This design was run with a modified .lib file in place of the original IHP SG13G2 PDK's. Gate delays, capacitances and power were changed (see the excerpt below), so these are not the results of the original IHP SG13G2. The PDK's .lef, .gds and wire RC files are unchanged.

[src/rtl/sfs_pkg.sv]
// Shared types and width helpers for the serial fault-simulation controller.
package sfs_pkg;

  typedef enum logic [2:0] {
    IDLE,
    G_APPLY,
    G_SAMPLE,
    F_APPLY,
    F_SAMPLE,
    REPORT,
    FIN
  } state_t;

  // Fault-id width; kept at least 1 bit so a single-fault list still has a port.
  function automatic int unsigned fw_of(input int unsigned n);
    return (n <= 2) ? 1 : $clog2(n);
  endfunction

  // Detected-fault counter width: one extra bit so NUM_FAULTS itself fits.
  function automatic int unsigned cw_of(input int unsigned n);
    return fw_of(n) + 1;
  endfunction

endpackage

[src/rtl/sfs_golden_ram.sv]
// Golden-response store: 2**AW x DW register file.
// Ports: clk/rst (async, active-high, clears contents), we/waddr/wdata write
// port, raddr/rdata asynchronous read port.
module sfs_golden_ram #(
  parameter int unsigned AW = 3,
  parameter int unsigned DW = 2
) (
  input  logic          clk,
  input  logic          rst,
  input  logic          we,
  input  logic [AW-1:0] waddr,
  input  logic [DW-1:0] wdata,
  input  logic [AW-1:0] raddr,
  output logic [DW-1:0] rdata
);

  logic [DW-1:0] r_mem [2**AW];

  always_ff @(posedge clk or posedge rst) begin
    if (rst) begin
      for (int unsigned i = 0; i < 2**AW; i++) r_mem[i] <= '0;
    end else if (we) begin
      r_mem[waddr] <= wdata;
    end
  end

  assign rdata = r_mem[raddr];

endmodule

[src/rtl/serial_fault_sim_ctrl.sv]
// Serial fault-simulation controller: applies every input vector to the CUT
// fault-free to capture golden responses, then injects each fault in turn and
// reports it detected (first mismatching vector) or undetected.
// Ports: clk, rst (async, active-high), start (1-cycle pulse);
// pi_vec -> CUT inputs, po_vec <- CUT outputs; fault_en/fault_id select the
// injected fault; busy/done run status; det_valid/det_fault_id/det_flag/det_vec
// per-fault verdict; det_count detected faults in the current run.
module serial_fault_sim_ctrl
  import sfs_pkg::*;
#(
  parameter int unsigned NUM_PI     = 3,
  parameter int unsigned NUM_PO     = 2,
  parameter int unsigned NUM_FAULTS = 16
) (
  input  logic                            clk,
  input  logic                            rst,
  input  logic                            start,
  output logic [NUM_PI-1:0]               pi_vec,
  input  logic [NUM_PO-1:0]               po_vec,
  output logic                            fault_en,
  output logic [fw_of(NUM_FAULTS)-1:0]    fault_id,
  output logic                            busy,
  output logic                            done,
  output logic                            det_valid,
  output logic [fw_of(NUM_FAULTS)-1:0]    det_fault_id,
  output logic                            det_flag,
  output logic [NUM_PI-1:0]               det_vec,
  output logic [cw_of(NUM_FAULTS)-1:0]    det_count
);

  localparam int unsigned FW = fw_of(NUM_FAULTS);
  localparam int unsigned CW = cw_of(NUM_FAULTS);
  localparam logic [NUM_PI:0] LAST_VEC = (NUM_PI+1)'(2**NUM_PI - 1);
  localparam logic [FW-1:0]   LAST_F   = FW'(NUM_FAULTS - 1);

  state_t              r_state, w_next;
  logic [NUM_PI:0]     r_vec;
  logic [NUM_PO-1:0]   w_gold;
  logic                w_last_vec, w_last_f, w_mis, w_gold_we;

  assign w_last_vec = (r_vec == LAST_VEC);
  assign w_last_f   = (fault_id == LAST_F);
  // Case inequality: an X/Z response from the faulty CUT counts as a mismatch.
  assign w_mis      = (po_vec !== w_gold);
  assign w_gold_we  = (r_state == G_SAMPLE);

  sfs_golden_ram #(
    .AW(NUM_PI),
    .DW(NUM_PO)
  ) u_gold (
    .clk  (clk),
    .rst  (rst),
    .we   (w_gold_we),
    .waddr(r_vec[NUM_PI-1:0]),
    .wdata(po_vec),
    .raddr(r_vec[NUM_PI-1:0]),
    .rdata(w_gold)
  );

  always_ff @(posedge clk or posedge rst) begin
    if (rst) r_state <= IDLE;
    else     r_state <= w_next;
  end

  always_comb begin
    w_next = r_state;
    unique case (r_state)
      IDLE:     if (start) w_next = G_APPLY;
      G_APPLY:  w_next = G_SAMPLE;
      G_SAMPLE: w_next = w_last_vec ? F_APPLY : G_APPLY;
      F_APPLY:  w_next = F_SAMPLE;
      F_SAMPLE: w_next = (w_mis || w_last_vec) ? REPORT : F_APPLY;
      REPORT:   w_next = w_last_f ? FIN : F_APPLY;
      FIN:      w_next = IDLE;
      default:  w_next = IDLE;
    endcase
  end

  always_ff @(posedge clk or posedge rst) begin
    if (rst) begin
      r_vec        <= '0;
      pi_vec       <= '0;
      fault_en     <= 1'b0;
      fault_id     <= '0;
      busy         <= 1'b0;
      done         <= 1'b0;
      det_valid    <= 1'b0;
      det_fault_id <= '0;
      det_flag     <= 1'b0;
      det_vec      <= '0;
      det_count    <= '0;
    end else begin
      unique case (r_state)
        IDLE: begin
          if (start) begin
            busy         <= 1'b1;
            det_count    <= '0;
            det_fault_id <= '0;
            det_flag     <= 1'b0;
            det_vec      <= '0;
            r_vec        <= '0;
            fault_id     <= '0;
            fault_en     <= 1'b0;
          end
        end
        G_APPLY, F_APPLY: pi_vec <= r_vec[NUM_PI-1:0];
        G_SAMPLE: begin
          if (w_last_vec) begin
            r_vec    <= '0;
            fault_en <= 1'b1;
          end else begin
            r_vec <= r_vec + (NUM_PI+1)'(1);
          end
        end
        F_SAMPLE: begin
          // Verdict registers and det_count update together so they are
          // coherent during the single REPORT cycle where det_valid is high.
          if (w_mis) begin
            det_valid    <= 1'b1;
            det_flag     <= 1'b1;
            det_vec      <= r_vec[NUM_PI-1:0];
            det_fault_id <= fault_id;
            det_count    <= det_count + CW'(1);
            fault_en     <= 1'b0;
          end else if (w_last_vec) begin
            det_valid    <= 1'b1;
            det_flag     <= 1'b0;
            det_vec      <= '0;
            det_fault_id <= fault_id;
            fault_en     <= 1'b0;
          end else begin
            r_vec <= r_vec + (NUM_PI+1)'(1);
          end
        end
        REPORT: begin
          det_valid <= 1'b0;
          if (w_last_f) begin
            done <= 1'b1;
          end else begin
            fault_id <= fault_id + FW'(1);
            r_vec    <= '0;
            fault_en <= 1'b1;
          end
        end
        FIN: begin
          done <= 1'b0;
          busy <= 1'b0;
        end
        default: ;
      endcase
    end
  end

endmodule
[config.mk]
export PLATFORM = ihp-sg13g2
export DESIGN_NAME = serial_fault_sim_ctrl
export DESIGN_NICKNAME = d
export VERILOG_FILES = /design/src/rtl/sfs_pkg.sv /design/src/rtl/sfs_golden_ram.sv /design/src/rtl/serial_fault_sim_ctrl.sv
export SDC_FILE = /design/constraint.sdc
export NUM_CORES = 1
export LEC_CHECK = 0
export BUFFER_PORTS_ARGS = -buffer_cell sg13g2_buf_2
export CAP_MARGIN = 10
export CORE_UTILIZATION = 50
export DETAILED_ROUTE_END_ITERATION = 16
export LIB_FILES = /design/modified/sg13g2_stdcell_typ_1p20V_25C.lib
export PLACE_DENSITY = 0.8
export SLEW_MARGIN = 10
export SYNTH_ARGS = -nofsm -noshare
export SYNTH_HDL_FRONTEND = slang
export SYNTH_SLANG_ARGS = --single-unit
[constraint.sdc]
create_clock -name clk -period 3.45 [get_ports clk]
set_input_delay 0.69 -clock clk [delete_from_list [all_inputs] [get_ports clk]]
set_output_delay 0.69 -clock clk [all_outputs]
set_load 0.005 [all_outputs]
[ihp-sg13g2_excerpts/config.mk]
# From ihp-sg13g2/config.mk (excerpt)
# The design's config.mk overrides what is set with ?=.
export DONT_USE_CELLS += \
sg13g2_lgcp_1 \
sg13g2_sighold \
sg13g2_slgcp_1 \
sg13g2_dfrbp_2
export IO_PLACER_V ?= Metal2
export IO_PLACER_H ?= Metal3
export MIN_ROUTING_LAYER    ?= Metal2
export MAX_ROUTING_LAYER    ?= Metal5
[ihp-sg13g2_excerpts/tech.lef]
# From ihp-sg13g2/lef/sg13g2_tech.lef (excerpt)
LAYER Metal1
  TYPE ROUTING ;
  DIRECTION HORIZONTAL ;
  PITCH 0.42 ;
  WIDTH 0.16 ;
END Metal1
LAYER Metal2
  TYPE ROUTING ;
  DIRECTION VERTICAL ;
  PITCH 0.48 ;
  WIDTH 0.20 ;
END Metal2
LAYER Metal3
  TYPE ROUTING ;
  DIRECTION HORIZONTAL ;
  PITCH 0.42 ;
  WIDTH 0.20 ;
END Metal3
LAYER Metal4
  TYPE ROUTING ;
  DIRECTION VERTICAL ;
  PITCH 0.48 ;
  WIDTH 0.20 ;
END Metal4
LAYER Metal5
  TYPE ROUTING ;
  DIRECTION HORIZONTAL ;
  PITCH 0.42 ;
  WIDTH 0.20 ;
END Metal5
# From ihp-sg13g2/lef/sg13g2_stdcell.lef (excerpt)
SITE CoreSite
  CLASS CORE ;
  SIZE 0.48 BY 3.78 ;
END CoreSite
[ihp-sg13g2_excerpts/setRC.tcl]
# From ihp-sg13g2/setRC.tcl (excerpt)
# Resistance in kohm and capacitance in pF, per um of wire. Final timing uses extracted values instead.
set_layer_rc -layer Metal2 -resistance 2.53519E-03 -capacitance 1.69121E-04
set_layer_rc -layer Metal3 -resistance 1.54329E-03 -capacitance 1.82832E-04
set_layer_rc -layer Metal4 -resistance 6.31424E-04 -capacitance 1.66454E-04
set_layer_rc -layer Metal5 -resistance 6.84051E-04 -capacitance 8.57431E-05
set_wire_rc -signal -resistance 2.07259E-03 -capacitance 1.73072E-04
set_wire_rc -clock -resistance 2.48603E-03 -capacitance 1.44812E-04
[ihp-sg13g2_excerpts/modified/cells.lib]
/* modified .lib (not the original values) */
/* Excerpt of the modified library that the flow read. It holds, for a selection of cell families,
   the type with the most instances after synthesis of run 1. It also covers part of the worst setup
   path after synthesis of run 1. Some of that path's arcs have their delay table, with only the
   index points near the path's slews and loads. Of an arc's conditions, only those that set its
   delay on the path are kept. The other tables are samples, cut to their first index points. Other
   cells, attributes and tables are omitted. */
/* /design/modified/sg13g2_stdcell_typ_1p20V_25C.lib (modified) */
library (sg13g2_stdcell_typ_1p20V_25C) {
  delay_model : table_lookup;
  capacitive_load_unit (1,pf);
  leakage_power_unit : "1pW";
  time_unit : "1ns";
  voltage_unit : "1V";
  nom_voltage : 1.2;
  power_lut_template (POWER_7x7ds1) {
    variable_1 : input_transition_time;
    variable_2 : total_output_net_capacitance;
  }
  lu_table_template (TIMING_DELAY_7x7ds1) {
    variable_1 : input_net_transition;
    variable_2 : total_output_net_capacitance;
  }
  power_lut_template (passive_POWER_7x1ds1) {
    variable_1 : input_transition_time;
  }
  cell (sg13g2_a21oi_1) {
    area : 9.072;
    cell_leakage_power : 117.911;
    pin (Y) {
      direction : "output";
      function : "!((A1*A2)+B1)";
      max_capacitance : 0.3;
    }
    pin (A1) {
      direction : "input";
      capacitance : 0.00265225;
    }
    pin (A2) {
      direction : "input";
      capacitance : 0.00268355;
    }
    pin (B1) {
      direction : "input";
      capacitance : 0.0025329;
    }
  }
  cell (sg13g2_a221oi_1) {
    area : 14.5152;
    pin (Y) {
      direction : "output";
      function : "!((A1*A2)+(B1*B2)+C1)";
      max_capacitance : 0.3;
      timing () {
        related_pin : "A2";
        timing_sense : negative_unate;
        timing_type : combinational;
        when : "(A1 * B1 * !B2 * !C1)";
        cell_rise (TIMING_DELAY_7x7ds1) {
          index_1 ("0.0186, 0.0966");
          index_2 ("0.001, 0.0234");
          values ( \
            "0.138787, 0.372386", \
            "0.174199, 0.40927" \
          );
        }
      }
    }
    pin (A1) {
      direction : "input";
      capacitance : 0.00261056;
    }
    pin (A2) {
      direction : "input";
      capacitance : 0.00264217;
    }
    pin (B1) {
      direction : "input";
      capacitance : 0.00257359;
    }
    pin (B2) {
      direction : "input";
      capacitance : 0.00265812;
    }
    pin (C1) {
      direction : "input";
      capacitance : 0.00251319;
    }
  }
  cell (sg13g2_and2_1) {
    area : 9.072;
    cell_leakage_power : 243.57;
    pin (X) {
      direction : "output";
      function : "(A*B)";
      max_capacitance : 0.3;
      timing () {
        related_pin : "A";
        timing_sense : positive_unate;
        timing_type : combinational;
        cell_rise (TIMING_DELAY_7x7ds1) {
          index_1 ("0.0186, 0.0966");
          index_2 ("0.001, 0.0234");
          values ( \
            "0.0895016, 0.182361", \
            "0.132958, 0.227131" \
          );
        }
      }
    }
    pin (A) {
      direction : "input";
      capacitance : 0.00246628;
    }
    pin (B) {
      direction : "input";
      capacitance : 0.00246004;
    }
  }
  cell (sg13g2_buf_1) {
    area : 7.2576;
    cell_leakage_power : 219.531;
    pin (X) {
      direction : "output";
      function : "A";
      max_capacitance : 0.3;
    }
    pin (A) {
      direction : "input";
      capacitance : 0.0026029;
    }
  }
  cell (sg13g2_buf_16) {
    area : 45.36;
    pin (X) {
      direction : "output";
      function : "A";
      max_capacitance : 4.8;
      timing () {
        related_pin : "A";
        timing_sense : positive_unate;
        timing_type : combinational;
        cell_fall (TIMING_DELAY_7x7ds1) {
          index_1 ("0.0186, 0.0966");
          index_2 ("0.001, 0.3744");
          values ( \
            "0.074485, 0.152881", \
            "0.118185, 0.198108" \
          );
        }
      }
    }
    pin (A) {
      direction : "input";
      capacitance : 0.0196074;
    }
  }
  cell (sg13g2_dfrbpq_1) {
    area : 48.9888;
    cell_leakage_power : 617.724;
    pin (Q) {
      direction : "output";
      function : "IQ";
      max_capacitance : 0.3;
      timing () {
        related_pin : "CLK";
        timing_sense : non_unate;
        timing_type : rising_edge;
        cell_rise (TIMING_DELAY_7x7ds1) {
          index_1 ("0.0186, 0.0966");
          index_2 ("0.0234, 0.039");
          values ( \
            "0.319041, 0.381416", \
            "0.373971, 0.436513" \
          );
        }
      }
    }
    pin (CLK) {
      direction : "input";
      capacitance : 0.00235423;
      internal_power () {
        rise_power (passive_POWER_7x1ds1) {
          index_1 ("0.0186, 0.0966");
          values ( \
            "0.015576, 0.0150313" \
          );
        }
      }
    }
    pin (D) {
      direction : "input";
      capacitance : 0.00120668;
    }
    pin (RESET_B) {
      direction : "input";
      capacitance : 0.00432366;
    }
    ff (IQ,IQN) {
      clear : "RESET_B'";
      clocked_on : "CLK";
      next_state : "D";
    }
  }
  cell (sg13g2_inv_1) {
    area : 5.4432;
    cell_leakage_power : 78.754;
    pin (Y) {
      direction : "output";
      function : "!(A)";
      max_capacitance : 0.3;
      timing () {
        related_pin : "A";
        timing_sense : negative_unate;
        timing_type : combinational;
        cell_rise (TIMING_DELAY_7x7ds1) {
          index_1 ("0.0186, 0.0966, 0.174");
          index_2 ("0.001, 0.0234, 0.039");
          values ( \
            "0.0347543, 0.143476, 0.216552", \
            "0.0673184, 0.215271, 0.291258", \
            "0.0835862, 0.272141, 0.356991" \
          );
        }
      }
    }
    pin (A) {
      direction : "input";
      capacitance : 0.0031542;
    }
  }
  cell (sg13g2_mux2_1) {
    area : 18.144;
    cell_leakage_power : 544.409;
    pin (X) {
      direction : "output";
      function : "(!S*A0)+(S*A1)";
      max_capacitance : 0.3;
      timing () {
        related_pin : "S";
        timing_sense : negative_unate;
        timing_type : combinational;
        when : "(A0 * !A1)";
        cell_fall (TIMING_DELAY_7x7ds1) {
          index_1 ("0.0966, 0.174");
          index_2 ("0.001, 0.0234, 0.039");
          values ( \
            "0.321625, 0.445054, 0.51284", \
            "0.361407, 0.484616, 0.55268" \
          );
        }
      }
      internal_power () {
        related_pin : "S";
        rise_power (POWER_7x7ds1) {
          index_1 ("0.0186, 0.0966, 0.174");
          index_2 ("0.001, 0.0234");
          values ( \
            "0.00880447, 0.00917365", \
            "0.00871587, 0.00906633", \
            "0.0086856, 0.00896739" \
          );
        }
      }
    }
    pin (A0) {
      direction : "input";
      capacitance : 0.00297519;
    }
    pin (A1) {
      direction : "input";
      capacitance : 0.00308653;
    }
    pin (S) {
      direction : "input";
      capacitance : 0.00540383;
    }
  }
  cell (sg13g2_nand2_1) {
    area : 7.2576;
    cell_leakage_power : 134.055;
    pin (Y) {
      direction : "output";
      function : "!(A*B)";
      max_capacitance : 0.3;
    }
    pin (A) {
      direction : "input";
      capacitance : 0.00363627;
    }
    pin (B) {
      direction : "input";
      capacitance : 0.00375243;
    }
  }
  cell (sg13g2_nand3_1) {
    area : 9.072;
    pin (Y) {
      direction : "output";
      function : "!(A*B*C)";
      max_capacitance : 0.3;
      timing () {
        related_pin : "B";
        timing_sense : negative_unate;
        timing_type : combinational;
        cell_fall (TIMING_DELAY_7x7ds1) {
          index_1 ("0.174, 0.3294");
          index_2 ("0.001, 0.0234, 0.039");
          values ( \
            "0.135976, 0.359002, 0.493095", \
            "0.168554, 0.435023, 0.579528" \
          );
        }
      }
    }
    pin (A) {
      direction : "input";
      capacitance : 0.00362851;
    }
    pin (B) {
      direction : "input";
      capacitance : 0.00379196;
    }
    pin (C) {
      direction : "input";
      capacitance : 0.00375375;
    }
  }
  cell (sg13g2_nor2_1) {
    area : 7.2576;
    cell_leakage_power : 94.5328;
    pin (Y) {
      direction : "output";
      function : "!(A+B)";
      max_capacitance : 0.3;
      timing () {
        related_pin : "A";
        timing_sense : negative_unate;
        timing_type : combinational;
        cell_rise (TIMING_DELAY_7x7ds1) {
          index_1 ("0.0186, 0.0966, 0.174");
          index_2 ("0.001, 0.0234");
          values ( \
            "0.0578881, 0.238625", \
            "0.0905426, 0.281575", \
            "0.108286, 0.31905" \
          );
        }
      }
    }
    pin (A) {
      direction : "input";
      capacitance : 0.00322312;
    }
    pin (B) {
      direction : "input";
      capacitance : 0.0030942;
    }
  }
  cell (sg13g2_o21ai_1) {
    area : 9.072;
    cell_leakage_power : 126.64;
    pin (Y) {
      direction : "output";
      function : "!((A1+A2)*B1)";
      max_capacitance : 0.3;
      timing () {
        related_pin : "A1";
        timing_sense : negative_unate;
        timing_type : combinational;
        cell_rise (TIMING_DELAY_7x7ds1) {
          index_1 ("0.0186, 0.0966, 0.174");
          index_2 ("0.001, 0.0234");
          values ( \
            "0.127667, 0.427128", \
            "0.182115, 0.489021", \
            "0.217518, 0.541991" \
          );
        }
      }
      internal_power () {
        related_pin : "B1";
        rise_power (POWER_7x7ds1) {
          index_1 ("0.0186, 0.0966, 0.174");
          index_2 ("0.001, 0.0234, 0.039");
          values ( \
            "0.00177792, 0.00231708, 0.00230907", \
            "0.00161691, 0.00206929, 0.0021102", \
            "0.00177258, 0.00191743, 0.00206058" \
          );
        }
      }
    }
    pin (A1) {
      direction : "input";
      capacitance : 0.00337155;
    }
    pin (A2) {
      direction : "input";
      capacitance : 0.0033406;
    }
    pin (B1) {
      direction : "input";
      capacitance : 0.00320963;
    }
  }
  cell (sg13g2_or3_1) {
    area : 12.7008;
    cell_leakage_power : 171.911;
    pin (X) {
      direction : "output";
      function : "(A+B+C)";
      max_capacitance : 0.3;
      timing () {
        related_pin : "A";
        timing_sense : positive_unate;
        timing_type : combinational;
        cell_rise (TIMING_DELAY_7x7ds1) {
          index_1 ("0.0186, 0.0966");
          index_2 ("0.001, 0.0234, 0.039");
          values ( \
            "0.110391, 0.226057, 0.300801", \
            "0.180306, 0.296646, 0.371321" \
          );
        }
      }
    }
    pin (A) {
      direction : "input";
      capacitance : 0.00303525;
    }
    pin (B) {
      direction : "input";
      capacitance : 0.00295733;
    }
    pin (C) {
      direction : "input";
      capacitance : 0.0028116;
    }
  }
  cell (sg13g2_xnor2_1) {
    area : 14.5152;
    cell_leakage_power : 214.244;
    pin (Y) {
      direction : "output";
      function : "!(A^B)";
      max_capacitance : 0.3;
      timing () {
        related_pin : "A";
        timing_sense : non_unate;
        timing_type : combinational;
        cell_rise (TIMING_DELAY_7x7ds1) {
          index_1 ("0.0186, 0.0966, 0.174");
          index_2 ("0.001, 0.0234, 0.039");
          values ( \
            "0.0815942, 0.279622, 0.414521", \
            "0.122907, 0.327875, 0.463319", \
            "0.148571, 0.369551, 0.506165" \
          );
        }
      }
    }
    pin (A) {
      direction : "input";
      capacitance : 0.00460987;
    }
    pin (B) {
      direction : "input";
      capacitance : 0.00417241;
    }
  }
}
# results with the modified .lib
== Word level (Yosys, flattened, before mapping) ==
Cells that the tools add are included.

* Memories: 0
* ROM bits: 0
* Output and inout bits: 24
* Bits in latches: 0
* Flip-flop bits (word level): 47
* Input bits: 5
* Memory bits (writable): 0
* Word-level logic and storage cells: 104

* Reductions and logical operators: 18
* Divide/modulo/power cells: 0
* Order comparisons: 2
* $add $sub $neg: 3
* Shift-type cells: 0
* Multipliers: 0
* Multiplexer cells: 43
* Eq/ne operators: 17
* Bitwise operators: 1

{| class="wikitable"
|+ Operators by type and width
! kind !! number
|-
| two-way mux 4 bit || 8
|-
| two-way mux 3 bit || 6
|-
| case mux 3 bit (6 select lines) || 1
|-
| bitwise mux 16 bit || 1
|-
| case mux 4 bit (2 select lines) || 2
|-
| case mux 4 bit (4 select lines) || 1
|-
| != test 2 bit, second input constant || 7
|-
| two-way mux 5 bit || 2
|-
| case mux 5 bit (2 select lines) || 1
|-
| AND reduction 5 bit || 2
|-
| nonzero test 2 bit || 5
|-
| equality test 3 bit, second input constant || 3
|-
| two-way mux 1 bit || 9
|-
| AND reduction 3 bit || 3
|-
| adder 4 x 1 -> 4 bit, second input constant || 2
|-
| two-way mux 2 bit || 4
|-
| case mux 1 bit (2 select lines) || 4
|-
| binary-select mux 2 bit (select 3 bit) || 1
|-
| demux 2 bit (select 3 bit) || 1
|-
| equality test 3 x 2 -> 1 bit, second input constant || 2
|-
| case mux 3 bit (2 select lines) || 1
|-
| AND reduction 2 bit || 3
|-
| adder 5 x 1 -> 5 bit, second input constant || 1
|-
| equality test 4 x 3 -> 1 bit, second input constant || 1
|-
| 13 further kinds || 13
|}

== Logic depth before layout (Yosys ltp) ==
Gate-level depths: netlist of run 1.

* Depth in word-level cells: 8
* Mapped depth: 9
* Depth with buffers taken out: 7

== By module ==
A second synthesis of run 1 with hierarchy kept.

* Cells, all modules: 203
* Area total of the unflattened synthesis: 4125.9 sq um

{| class="wikitable"
|+ Modules (own cells, without submodules)
! module !! cells an instance !! times used !! area an instance (sq um) !! sequential area each (sq um)
|-
| serial_fault_sim_ctrl || 151 || 1 || 2743.3 || 1518.7
|-
| sfs_golden_ram || 52 || 1 || 1382.6 || 783.8
|}

== Worst setup path after synthesis of run 1 ==
Ideal clock, no wire load.

* Kind: reg2reg
* Start: register r_vec[0]
* End: register det_count[1]
* Data required time: 3249 ps
* Arrival: 2291 ps
* Slack: 958 ps
* Setup time: 201 ps
* Path buffers: 2
* Clock period less this slack: 2492 ps
* Cell stages (with the launch flop): 9
* Path through: dfrbpq_1 -> mux2_1 -> mux2_1 -> a221oi_1 -> mux2_2 -> buf_8 -> buf_16 -> o21ai_1 -> nand3_1

* Cells in the longest elaborated chain, start to end: 7

{| class="wikitable"
|+ RTL lines
! item !! line !! source
|-
| start, declared || serial_fault_sim_ctrl.sv:37 || <nowiki>logic [NUM_PI:0] r_vec;</nowiki>
|-
| start signal, assigned || serial_fault_sim_ctrl.sv:112 || <nowiki>r_vec <= r_vec + (NUM_PI+1)'(1);</nowiki>
|-
| start signal, assigned || serial_fault_sim_ctrl.sv:132 || <nowiki>r_vec <= r_vec + (NUM_PI+1)'(1);</nowiki>
|-
| NOT 3 -> 4 bit (not written as such) || sfs_golden_ram.sv:27 || <nowiki>assign rdata = r_mem[raddr];</nowiki>
|-
| binary-select mux 2 bit (select 3 bit) || sfs_golden_ram.sv:27 ||
|-
| two-way mux 2 bit (not written as such) (2 in a row) || sfs_golden_ram.sv:27 ||
|-
| case inequality test 2 bit || serial_fault_sim_ctrl.sv:44 || <nowiki>assign w_mis = (po_vec !== w_gold);</nowiki>
|-
| != test 2 bit (no source line) || -- ||
|-
| AND reduction 3 bit (no source line) || -- ||
|-
| end signal, assigned || serial_fault_sim_ctrl.sv:123 || <nowiki>det_count <= det_count + CW'(1);</nowiki>
|-
| end, declared || serial_fault_sim_ctrl.sv:28 || <nowiki>output logic [cw_of(NUM_FAULTS)-1:0] det_count</nowiki>
|}

Every way passes these cells. The select of a mux whose other input is x is not followed.
A chain may end at the register's enable or synchronous reset.

== Final worst setup path of run 1 ==
* Start: register r_vec[2]
* End: register det_fault_id[1]

* Cells in the longest elaborated chain, start to end: 7
* Elaborated cells between the ends (all ways): 10
* Classes of those cells: eq/ne (3); mux (5); bitwise (1); reduce/logical (1)

{| class="wikitable"
|+ RTL lines
! item !! line !! source
|-
| NOT 3 -> 4 bit (not written as such) || sfs_golden_ram.sv:27 ||
|-
| binary-select mux 2 bit (select 3 bit) || sfs_golden_ram.sv:27 ||
|-
| two-way mux 2 bit (not written as such) (2 in a row) || sfs_golden_ram.sv:27 ||
|-
| case inequality test 2 bit || serial_fault_sim_ctrl.sv:44 ||
|-
| != test 3 bit (no source line) or two-way mux 4 bit (tied branches) || -- ||
|-
| AND reduction 3 bit (no source line) or case mux 4 bit (2 select lines) (tied branches) || -- ||
|-
| end signal, assigned || serial_fault_sim_ctrl.sv:122 || <nowiki>det_fault_id <= fault_id;</nowiki>
|-
| end signal, assigned || serial_fault_sim_ctrl.sv:129 || <nowiki>det_fault_id <= fault_id;</nowiki>
|-
| end, declared || serial_fault_sim_ctrl.sv:25 || <nowiki>output logic [fw_of(NUM_FAULTS)-1:0] det_fault_id,</nowiki>
|}

Parallel ways exist; a longest one is shown, timed or not. The select of a mux whose other input is x is not followed.

== Use of the excerpt's cells after synthesis of run 1 ==
{| class="wikitable"
|+ Cells by type
! library cell !! number !! area (sq um)
|-
| dfrbpq_1 || 47 || 2302.5
|-
| o21ai_1 || 36 || 326.6
|-
| mux2_1 || 27 || 489.9
|-
| inv_1 || 20 || 108.9
|-
| nand2_1 || 19 || 137.9
|-
| nand3_1 || 18 || 163.3
|-
| nor2_1 || 12 || 87.1
|-
| and2_1 || 10 || 90.7
|-
| a21oi_1 || 7 || 63.5
|-
| buf_1 || 5 || 36.3
|-
| a221oi_1 || 2 || 29.0
|-
| xnor2_1 || 2 || 29.0
|-
| or3_1 || 2 || 25.4
|-
| buf_16 || 1 || 45.4
|-
| other types (17) || 39 || 489.8
|-
| total || 247 || 4425.2
|}

== Slew, load and delay along the worst setup path after synthesis of run 1 ==
Ideal clock, no wire load.

* Kind: reg2reg
* Clock arrival at the launching flip-flop: 0.0000 ns

{| class="wikitable"
|+ Arc by arc
! library cell !! arc !! edges !! input slew (ns) !! load (pF) !! arc delay (ns)
|-
| dfrbpq_1 || CLK to Q || rise to rise || 0.0000 || 0.0251 || 0.3126
|-
| mux2_1 || S to X || rise to fall || 0.1581 || 0.0029 || 0.3639
|-
| mux2_1 || A0 to X || fall to fall || 0.0664 || 0.0026 || 0.2280
|-
| a221oi_1 || A2 to Y || fall to rise || 0.0655 || 0.0194 || 0.3522
|-
| mux2_2 || S to X || rise to fall || 0.3609 || 0.0097 || 0.4950
|-
| buf_8 || A to X || fall to fall || 0.0899 || 0.0417 || 0.1317
|-
| buf_16 || A to X || fall to fall || 0.0392 || 0.0356 || 0.0933
|-
| o21ai_1 || A1 to Y || fall to rise || 0.0275 || 0.0039 || 0.1731
|-
| nand3_1 || B to Y || rise to fall || 0.1883 || 0.0012 || 0.1412
|}

* Arrival: 2.2909 ns
* Data required time: 3.2487 ns
* Slack: 0.9578 ns

# results with the modified .lib
==> results.cfg, run 1 <==
[setup_path]
crit_path_end_kind = flip-flop
reg2reg_to = det_fault_id[1]
cp_max_fo = 8
rrSetupSlack_ns = 0.43
worst_r2r_path_depth = 8
path_cells = buf_1 -> mux2_1 -> mux4_1 -> xnor2_1 -> and3_1 -> a21oi_2 -> buf_1 -> o21ai_1
crit_type = flip-flop to flip-flop
cp_num_buf_inv = 2
crit_top_cell = buf_1
crit_required_ns = 3.51
start_kind = flip-flop
slowest_delay_ns = 0.42
critical_path_cell_count = 8
arrival_ns = 3.08
critPathSlowestCell = mux2_1
crit_start = r_vec[2]
r2r-start = r_vec[2]
crit_path_end = det_fault_id[1]
critPathTopFamily = multiplexers

[clock_network]
cts_tree = built
cts_setup_buffers = 0
h-tree-depth = 3
clkSlewWorstSetupHoldPaths_ns = 0.06
cts_resized = 0
root_buffer = buf_4
clk_latency_ns = 0.29
hold_buffers = 0
cts_num_sinks = 47
cts_buffers = 9
clk_path_buf_depth = 2

[grt]
grt_max_degree = 9
grt-ovfl-total = 0
grt.total_usage_pct = 6.75
grt_pass1_vias = 2002
antenna_found_initial = 0
grt_pass1_wl_mm = 12.3

[placement]
placedCellCount = 284
place_congestion = 0.488
placement.io_buffers = 28
dp.final_hpwl_mm = 5.74
dp_slack_ns = 0.563

[synthesis]
yosysSeqAreaShare_pct = 52.0
yosys_warnings = 1
netlist_area_sq_um = 4430
synthCells = 247
synth_common_cells = 47 x dfrbpq_1, 36 x o21ai_1, 27 x mux2_1
yosysTopAreaCell = dfrbpq_1
yosys.cell_count.top_type = dfrbpq_1
syn-num-nets = 252
synth_area_leaders = dfrbpq_1 52%, mux2_1 11%, o21ai_1 7.4%
avgSynthCellArea_sq_um = 17.9
synth_top_flop_cell = dfrbpq_1
synth_seq_cells = 47
yosysTopAreaCellShare_pct = 52.0
synth.distinct_cells = 31

[timing]
relSlewSlack_pct = 80.7
setup_viol = 0
finalHoldViolations = 0
layout_min_cycle_time_ns = 3.02
tns_ns = 0
final_max_slew_viol_count = 0
rsz0062_at_grt = false
tightest_slew_ns = 0.485
fin_crit_sh_pct = 87.6
finClkSkew_ns = 0.0114
drv_fanout = 0
fmax_mhz = 331
setup_slack_ns = 0.426
whs_ns = 0.462

[power]
ir_worst_vdd_v = 0.00276
cellLeakagePower_nw = 353
total_power_mw = 2.22
powerDensity_nw_per_um2 = 460

[detailed_routing]
drc_errors = 0
metal4_length_um = 128
wl_metal3_mm = 3.59
ant_nets = 0
dr.pass1.iters = 4
post_drt_wl_per_cell_um = 25.7
via_per_inst = 6.45
drt_iter0_drc = 101
metal2_length_mm = 3.84
routed_wl_mm = 7.55
vias = 1897
top_layer = Metal4

[die]
core_sq_um = 8490
tap_cells = 0
row_count = 24
die_h_um = 129
die-area_sq_um = 16700
start_util_pct = 52.1
die_x_um = 129
num_io_pins = 29

[cells_and_area]
fin_cells = 294
finalNetCount = 300
drive_gt1_share_pct = 15.0
diodes = 0
area_delta_synth_final_pct = 9.06

[min_path]
holdPathStages = 2
holdCritPathClass = flip-flop to flip-flop

[run_status]
status = finished clean

[job]
cap_violations = 0
==> stage by stage <==
stage | utilization [%] | area [sq um]
after floorplan | - | 4430
final | 56.8 | 4830
after global placement | 55.2 | 4690
after detailed placement | 55.2 | 4690
after CTS | 56.8 | 4830
after global routing | 56.8 | 4830
==> cells in the final DEF (no fill, tap or decap), types with 3 or more instances in the layout <==
cell type,netlist,final
buf_4,0,9
o21ai_1,36,36
mux2_1,27,27
inv_1,20,20
and3_1,3,3
and2_1,10,10
nor3_1,3,3
nand4_1,5,5
a21o_1,3,3
nor2b_1,6,6
dfrbpq_1,47,47
buf_1,5,18
nand3_1,18,18
a21oi_1,7,7
nand2_1,19,19
buf_2,2,29
nor2_1,12,12
==> worst min path at each step <==
stage | start | endpoint | slack (ns)
6_report | pi_vec[2] | pi_vec[2] | 0.46
5_1_grt | fault_en | fault_en | 0.49
4_1_cts | fault_en | fault_en | 0.47
3_5_place_dp | fault_en | fault_en | 0.44
3_3_place_gp | fault_en | fault_en | 0.43
2_1_floorplan | fault_en | fault_en | 0.41
==> routing by layer <==
metal,GRT usage [%],vias to the layer above
Metal1,-,995
Metal2,16.7,868
Metal3,10.9,34
Metal4,0,0
Metal5,0,-
==> cells by family (layout without fill, tap and decap cells) <==
logic type,count (synthesis),count (layout),synth area share (%)
AND/OR/NAND/NOR,86,86,17.4
AO/OA/AOI/OAI,52,52,11.5
flip-flops,47,47,52.0
multiplexers,30,30,12.8
buffers and inverters,29,76,5.25
XOR/XNOR,3,3,0.984
==> registers in the layout, summed over array words and instances (netlist names) <==
| name | count |
|---|---|
| u_gold.r_mem | 16 |
| r_state | 3 |
| det_fault_id | 4 |
| pi_vec | 3 |
| det_valid | 1 |
| busy | 1 |
| det_flag | 1 |
| det_count | 5 |
| r_vec | 4 |
| det_vec | 3 |
| fault_en | 1 |
| fault_id | 4 |
| done | 1 |
==> report_power, final <==
group | internal (mW) | switching (mW) | total (mW)
logic | 0.265 | 0.276 | 0.540
clock network | 0.0897 | 0.106 | 0.196
registers | 1.38 | 0.103 | 1.48
total | 1.74 | 0.485 | 2.22
==> area by class of cell <==
type | instances | area (sq um)
inverter | 20 | 109
fill | 464 | 3670
timing repair buffer | 46 | 386
multi-input combinational | 171 | 1890
clock buffer | 10 | 138
sequential | 47 | 2300
==> tightest hold or removal path, cell delays in order (launching register included) <==
cell,delay (ns)
dfrbpq_1,0.27
nand2_1,0.06
o21ai_1,0.08
No activity file was read; power rests on OpenSTA's default activity.
==> run 2, diff against run 1 <==
--- a/config.mk
+++ b/config.mk
@@ -14,4 +14,5 @@
 export SLEW_MARGIN = 10
 export SYNTH_ARGS = -nofsm -noshare
 export SYNTH_HDL_FRONTEND = slang
+export SYNTH_HIERARCHICAL = 1
 export SYNTH_SLANG_ARGS = --single-unit
# results with the modified .lib
==> run 2 against run 1 <==
Net effect:
- wire length shrank 16%
- first-iteration DRC count grew 51%
- maximum frequency shrank 2.6%
- sequential share of layout area grew 2.8 points
- global-route usage shrank 0.72 points
- total power shrank 11%
- synthesized cell count shrank 18%
- critical path type unchanged
- largest cell class unchanged
- largest power group unchanged
==> results.cfg, run 2 <==
[clock_network]
h-tree-depth = 3
root_buffer = buf_4
cts_buffers = 9
cts_setup_buffers = 0
cts_tree = built
cts_resized = 0
hold_buffers = 0
clk_latency_ns = 0.28
clk_path_buf_depth = 2
cts_num_sinks = 47
clkSlewWorstSetupHoldPaths_ns = 0.05

[die]
num_io_pins = 29
die_x_um = 126
die-area_sq_um = 15800
die_h_um = 126
tap_cells = 0
row_count = 23
core_sq_um = 7850
start_util_pct = 52.6

[detailed_routing]
metal4_length_um = 163
metal2_length_mm = 3.27
drc_errors = 0
post_drt_wl_per_cell_um = 25.1
dr.pass1.iters = 4
vias = 1627
drt_iter0_drc = 153
via_per_inst = 6.41
ant_nets = 0
routed_wl_mm = 6.38
wl_metal3_mm = 2.95

[cells_and_area]
fillers = 415
top_regs = u_gold/r_mem: 16 flops, det_count: 5 flops
fin_cells = 254
diodes = 0
area_delta_synth_final_pct = 10.5
mostFrequentLayoutCells = 47 x dfrbpq_1, 28 x mux2_1, 28 x buf_2
finalNetCount = 260
largest_register = u_gold/r_mem
final_common_cell = dfrbpq_1
largest_register_ffs = 16
drive_gt1_share_pct = 15.7

[setup_path]
critPathSlowestCell = mux4_1
crit_top_cell = o21ai_1
crit_type = flip-flop to flip-flop
crit_required_ns = 3.50
path_cells = mux4_1 -> mux2_1 -> or2_1 -> a221oi_1 -> o21ai_1 -> nand2b_1 -> o21ai_1
slowest_delay_ns = 0.58
start_kind = flip-flop
crit_path_end_kind = flip-flop
crit_start = r_vec[2]
cp_max_fo = 8
r2r-start = r_vec[2]
arrival_ns = 3.16

[timing]
tightest_slew_ns = 0.600
layout_min_cycle_time_ns = 3.10
fmax_mhz = 322
setup_viol = 0
tns_ns = 0
drv_fanout = 0
relSlewSlack_pct = 76.1
setup_slack_ns = 0.345
finalHoldViolations = 0
finClkSkew_ns = 0.0100
rsz0062_at_grt = false
fin_crit_sh_pct = 90.0
final_max_slew_viol_count = 0

[min_path]
holdCritPathClass = flip-flop to flip-flop
worstHoldStart = fault_en

[grt]
grt_pass1_wl_mm = 10.6
grt.total_usage_pct = 6.03
antenna_found_initial = 0
grt-ovfl-total = 0
grt_pass1_vias = 1723
grt_max_degree = 9

[run_status]
status = finished clean

[synthesis]
yosysTopAreaCellShare_pct = 55.8
synth.distinct_cells = 28
synth_seq_cells = 47
synth_common_cells = 47 x dfrbpq_1, 28 x mux2_1, 17 x nor2_1
yosysTopAreaCell = dfrbpq_1
avgSynthCellArea_sq_um = 20.3
synth_top_flop_cell = dfrbpq_1
synth_area_leaders = dfrbpq_1 56%, mux2_1 12%, mux4_1 3.7%
yosysSeqAreaShare_pct = 55.8
yosys_warnings = 4
yosys.cell_count.top_type = dfrbpq_1
syn-num-nets = 208
netlist_area_sq_um = 4130
synthCells = 203

[placement]
dp.final_hpwl_mm = 4.96
dp_slack_ns = 0.396
placement.io_buffers = 28
placedCellCount = 244
place_congestion = 0.465

[power]
ir_worst_vdd_v = 0.00518
cellLeakagePower_nw = 321
powerDensity_nw_per_um2 = 435

[job]
cap_violations = 0
[run 2: cell count changes after synthesis, sizes merged, moves of 4 or more]
cell | before | now
o21ai | 36 | 13
nand3 | 18 | 6
and2 | 10 | 6
buf | 9 | 5
nor3 | 3 | 8
inv | 20 | 14
nand2 | 19 | 12
nand2b | 2 | 8
[run 2: worst paths after layout]
kind | depth (start not counted) | slack (ns) | to
worst min register to register | 2 | 0.44 | fault_en
worst min-delay path | 2 | 0.44 | fault_en
worst max-delay path | 7 | 0.35 | r_vec[2]
worst max register to register | 7 | 0.35 | r_vec[2]
max in group asynchronous | 4 | 1.88 | det_count[3]
min in group asynchronous | 2 | 0.77 | u_gold/r_mem[6]
[run 2: layout make-up]
cell class	instances	area (sq um)	area share, %
sequential	47	2300	50.5
multi-input combinational	137	1660	36.3
timing repair buffer	46	385	8.44
clock buffer	10	138	3.03
inverter	14	76.2	1.67
[run 2: worst max-delay path, delay by kind of cell, from the launching register on]
| family | cells | cell delay [ns] |
|---|---|---|
| AND/OR/NAND/NOR | 2 | 0.51 |
| multiplexers | 2 | 0.87 |
| flip-flops | 1 | 0.47 |
| AO/OA/AOI/OAI | 3 | 1.02 |
[run 2: metrics by stage]
stage / hold slack, ns / instance area [sq um] / power (mW) / util (%)
after floorplan: 0.386 / 4130 / 1.70 / -
after global placement: 0.417 / 4420 / 1.78 / 56.3
after detailed placement: 0.419 / 4420 / 1.80 / 56.3
after CTS: 0.442 / 4560 / 1.99 / 58.1
after global routing: 0.478 / 4560 / 2.06 / 58.1
final: 0.437 / 4560 / 1.98 / 58.1
[run 2: where the power goes]
part,internal [mW],switching (mW)
clock network,0.0897,0.106
registers,1.28,0.0628
logic,0.221,0.226
[run 2: cell families after synthesis]
| logic type | after synthesis | share of synthesized area (%) |
|---|---|---|
| mux | 32 | 16.0 |
| simple gates | 74 | 16.0 |
| flops | 47 | 55.8 |
| xor+xnor | 7 | 2.46 |
| buf+inv | 19 | 4.05 |
| compound gates | 24 | 5.67 |
[run 2: layer usage]
metal | track usage (%) | part of all wire (%) | vias to the layer above
Metal4 | 0 | 2.6 | 0
Metal2 | 14.8 | 51 | 744
Metal5 | 0 | 0 | -
Metal3 | 9.92 | 46 | 39
Metal1 | - | - | 844
==> run 3, diff against run 2 <==
--- a/config.mk
+++ b/config.mk
@@ -5,8 +5,9 @@
 export SDC_FILE = /design/constraint.sdc
 export NUM_CORES = 1
 export LEC_CHECK = 0
-export BUFFER_PORTS_ARGS = -buffer_cell sg13g2_buf_2
+export BUFFER_PORTS_ARGS = -buffer_cell sg13g2_buf_1
 export CAP_MARGIN = 10
+export CORE_ASPECT_RATIO = 1.25
 export CORE_UTILIZATION = 50
 export DETAILED_ROUTE_END_ITERATION = 16
 export LIB_FILES = /design/modified/sg13g2_stdcell_typ_1p20V_25C.lib
# results with the modified .lib
==> run 3 against run 2 <==
Net effect:
- clock power about the same
- total power decreased by 0.62%
- sequential power about the same
- first-iteration DRC count decreased by 3.3%
- sequential cell count unchanged
- die area increased by 0.25%
- wire length increased by 3.3%
- maximum frequency increased by 1.5%
- global-route usage increased by 0.26 points
- largest power group unchanged
==> results.cfg, run 3 (synthesis results as in run 2) <==
[cells_and_area]
top_regs = u_gold/r_mem: 16 flops, det_count: 5 flops
mostFrequentLayoutCells = 48 x buf_1, 47 x dfrbpq_1, 28 x mux2_1
final_common_cell = buf_1
drive_gt1_share_pct = 4.71
largest_register_ffs = 16
largest_register = u_gold/r_mem
diodes = 0
fin_area_sq_um = 4510
area_delta_synth_final_pct = 9.41
finalNetCount = 261

[detailed_routing]
metal4_length_um = 59
post_drt_wl_per_cell_um = 25.8
routed_wl_mm = 6.59
dr.pass1.iters = 4
ant_nets = 0
vias = 1577
drc_errors = 0
metal2_length_mm = 3.96
wl_metal3_mm = 2.57
via_per_inst = 6.18
drt_iter0_drc = 148

[clock_network]
cts_tree = built
clk_path_buf_depth = 2
cts_setup_buffers = 0
cts_resized = 0
clk_latency_ns = 0.29
clkSlewWorstSetupHoldPaths_ns = 0.05
cts_num_sinks = 47
hold_buffers = 0
cts_buffers = 9
h-tree-depth = 3
root_buffer = buf_4

[setup_path]
slowest_delay_ns = 0.45
reg2reg_to = r_vec[2]
crit_type = flip-flop to flip-flop
path_cells = buf_1 -> mux4_1 -> mux2_1 -> or2_1 -> a221oi_1 -> o21ai_1 -> nand2b_1 -> o21ai_1
arrival_ns = 3.13
cp_num_buf_inv = 1
critical_path_cell_count = 8
cp_max_fo = 8
crit_required_ns = 3.52
critPathTopFamily = compound AO/OA/AOI/OAI gates
critPathSlowestCell = o21ai_1
crit_top_cell = o21ai_1
r2r-start = r_vec[2]
crit_path_end_kind = flip-flop
rrSetupSlack_ns = 0.39
crit_path_end = r_vec[2]
start_kind = flip-flop
crit_start = r_vec[2]
worst_r2r_path_depth = 8

[die]
die_h_um = 137
die_x_um = 116
row_count = 26
die-area_sq_um = 15900
num_io_pins = 29
tap_cells = 0
core_sq_um = 7930
start_util_pct = 52.1

[power]
powerDensity_nw_per_um2 = 436
ir_worst_vdd_v = 0.00386
cellLeakagePower_nw = 330
total_power_mw = 1.97

[timing]
rsz0062_at_grt = false
tns_ns = 0
finClkSkew_ns = 0.00578
tightest_slew_ns = 0.600
fin_crit_sh_pct = 88.7
layout_min_cycle_time_ns = 3.06
drv_fanout = 0
finalHoldViolations = 0
setup_viol = 0
fmax_mhz = 327
relSlewSlack_pct = 76.1
final_max_slew_viol_count = 0

[min_path]
holdCritPathClass = flip-flop to flip-flop

[placement]
place_congestion = 0.480
placement.io_buffers = 28
dp.final_hpwl_mm = 5.21
place_area_sq_um = 4380

[job]
cap_violations = 0

[grt]
grt.total_usage_pct = 6.28
antenna_found_initial = 0
grt-ovfl-total = 0
grt_pass1_wl_mm = 10.8
grt_pass1_vias = 1696
grt_max_degree = 9

[run_status]
status = finished clean
==> run 3: metrics by stage <==
stage,cells,utilization [%],worst slack [ns],hold WS [ns]
after global routing,255,57.0,0.185,0.461
after detailed placement,245,55.2,0.466,0.413
after floorplan,203,-,0.604,0.386
final,255,57.0,0.390,0.425
after global placement,245,55.2,0.539,0.416
after CTS,255,57.0,0.425,0.434
==> run 3: power by group <==
group	internal [mW]	total [mW]	switching, mW
clock	0.0896	0.197	0.107
sequential	1.28	1.34	0.0629
combinational	0.211	0.433	0.222
==> run 3: worst register-to-register path, stage delays in order (launching register included) <==
cell      delay (ns)
dfrbpq_1        0.44
buf_1           0.28
mux4_1          0.33
mux2_1          0.27
or2_1           0.23
a221oi_1        0.31
o21ai_1         0.45
nand2b_1        0.30
o21ai_1         0.24
==> run 3: routing by layer <==
metal   part of all wire (%)  vias up  global-route usage, %
Metal5                     0        -                      0
Metal4                  0.90        0                      0
Metal3                    39       21                   8.23
Metal2                    60      708                   18.6
Metal1                     -      848                      -
==> run 3: final cells by class <==
cell class | instances | area [sq um]
fill | 416 | 3410
timing repair buffer | 47 | 341
clock buffer | 10 | 138
sequential | 47 | 2300
multi-input combinational | 137 | 1660
inverter | 14 | 76.2
==> run 3: worst min-delay path by stage <==
stage,end,slack [ns],startpoint,cells after the start
after global placement,fault_en,0.42,fault_en,2
after CTS,fault_en,0.43,fault_en,2
after global routing,det_flag,0.46,det_flag,1
after detailed placement,fault_en,0.41,fault_en,2
final,fault_en,0.42,fault_en,2
after floorplan,fault_en,0.39,fault_en,2
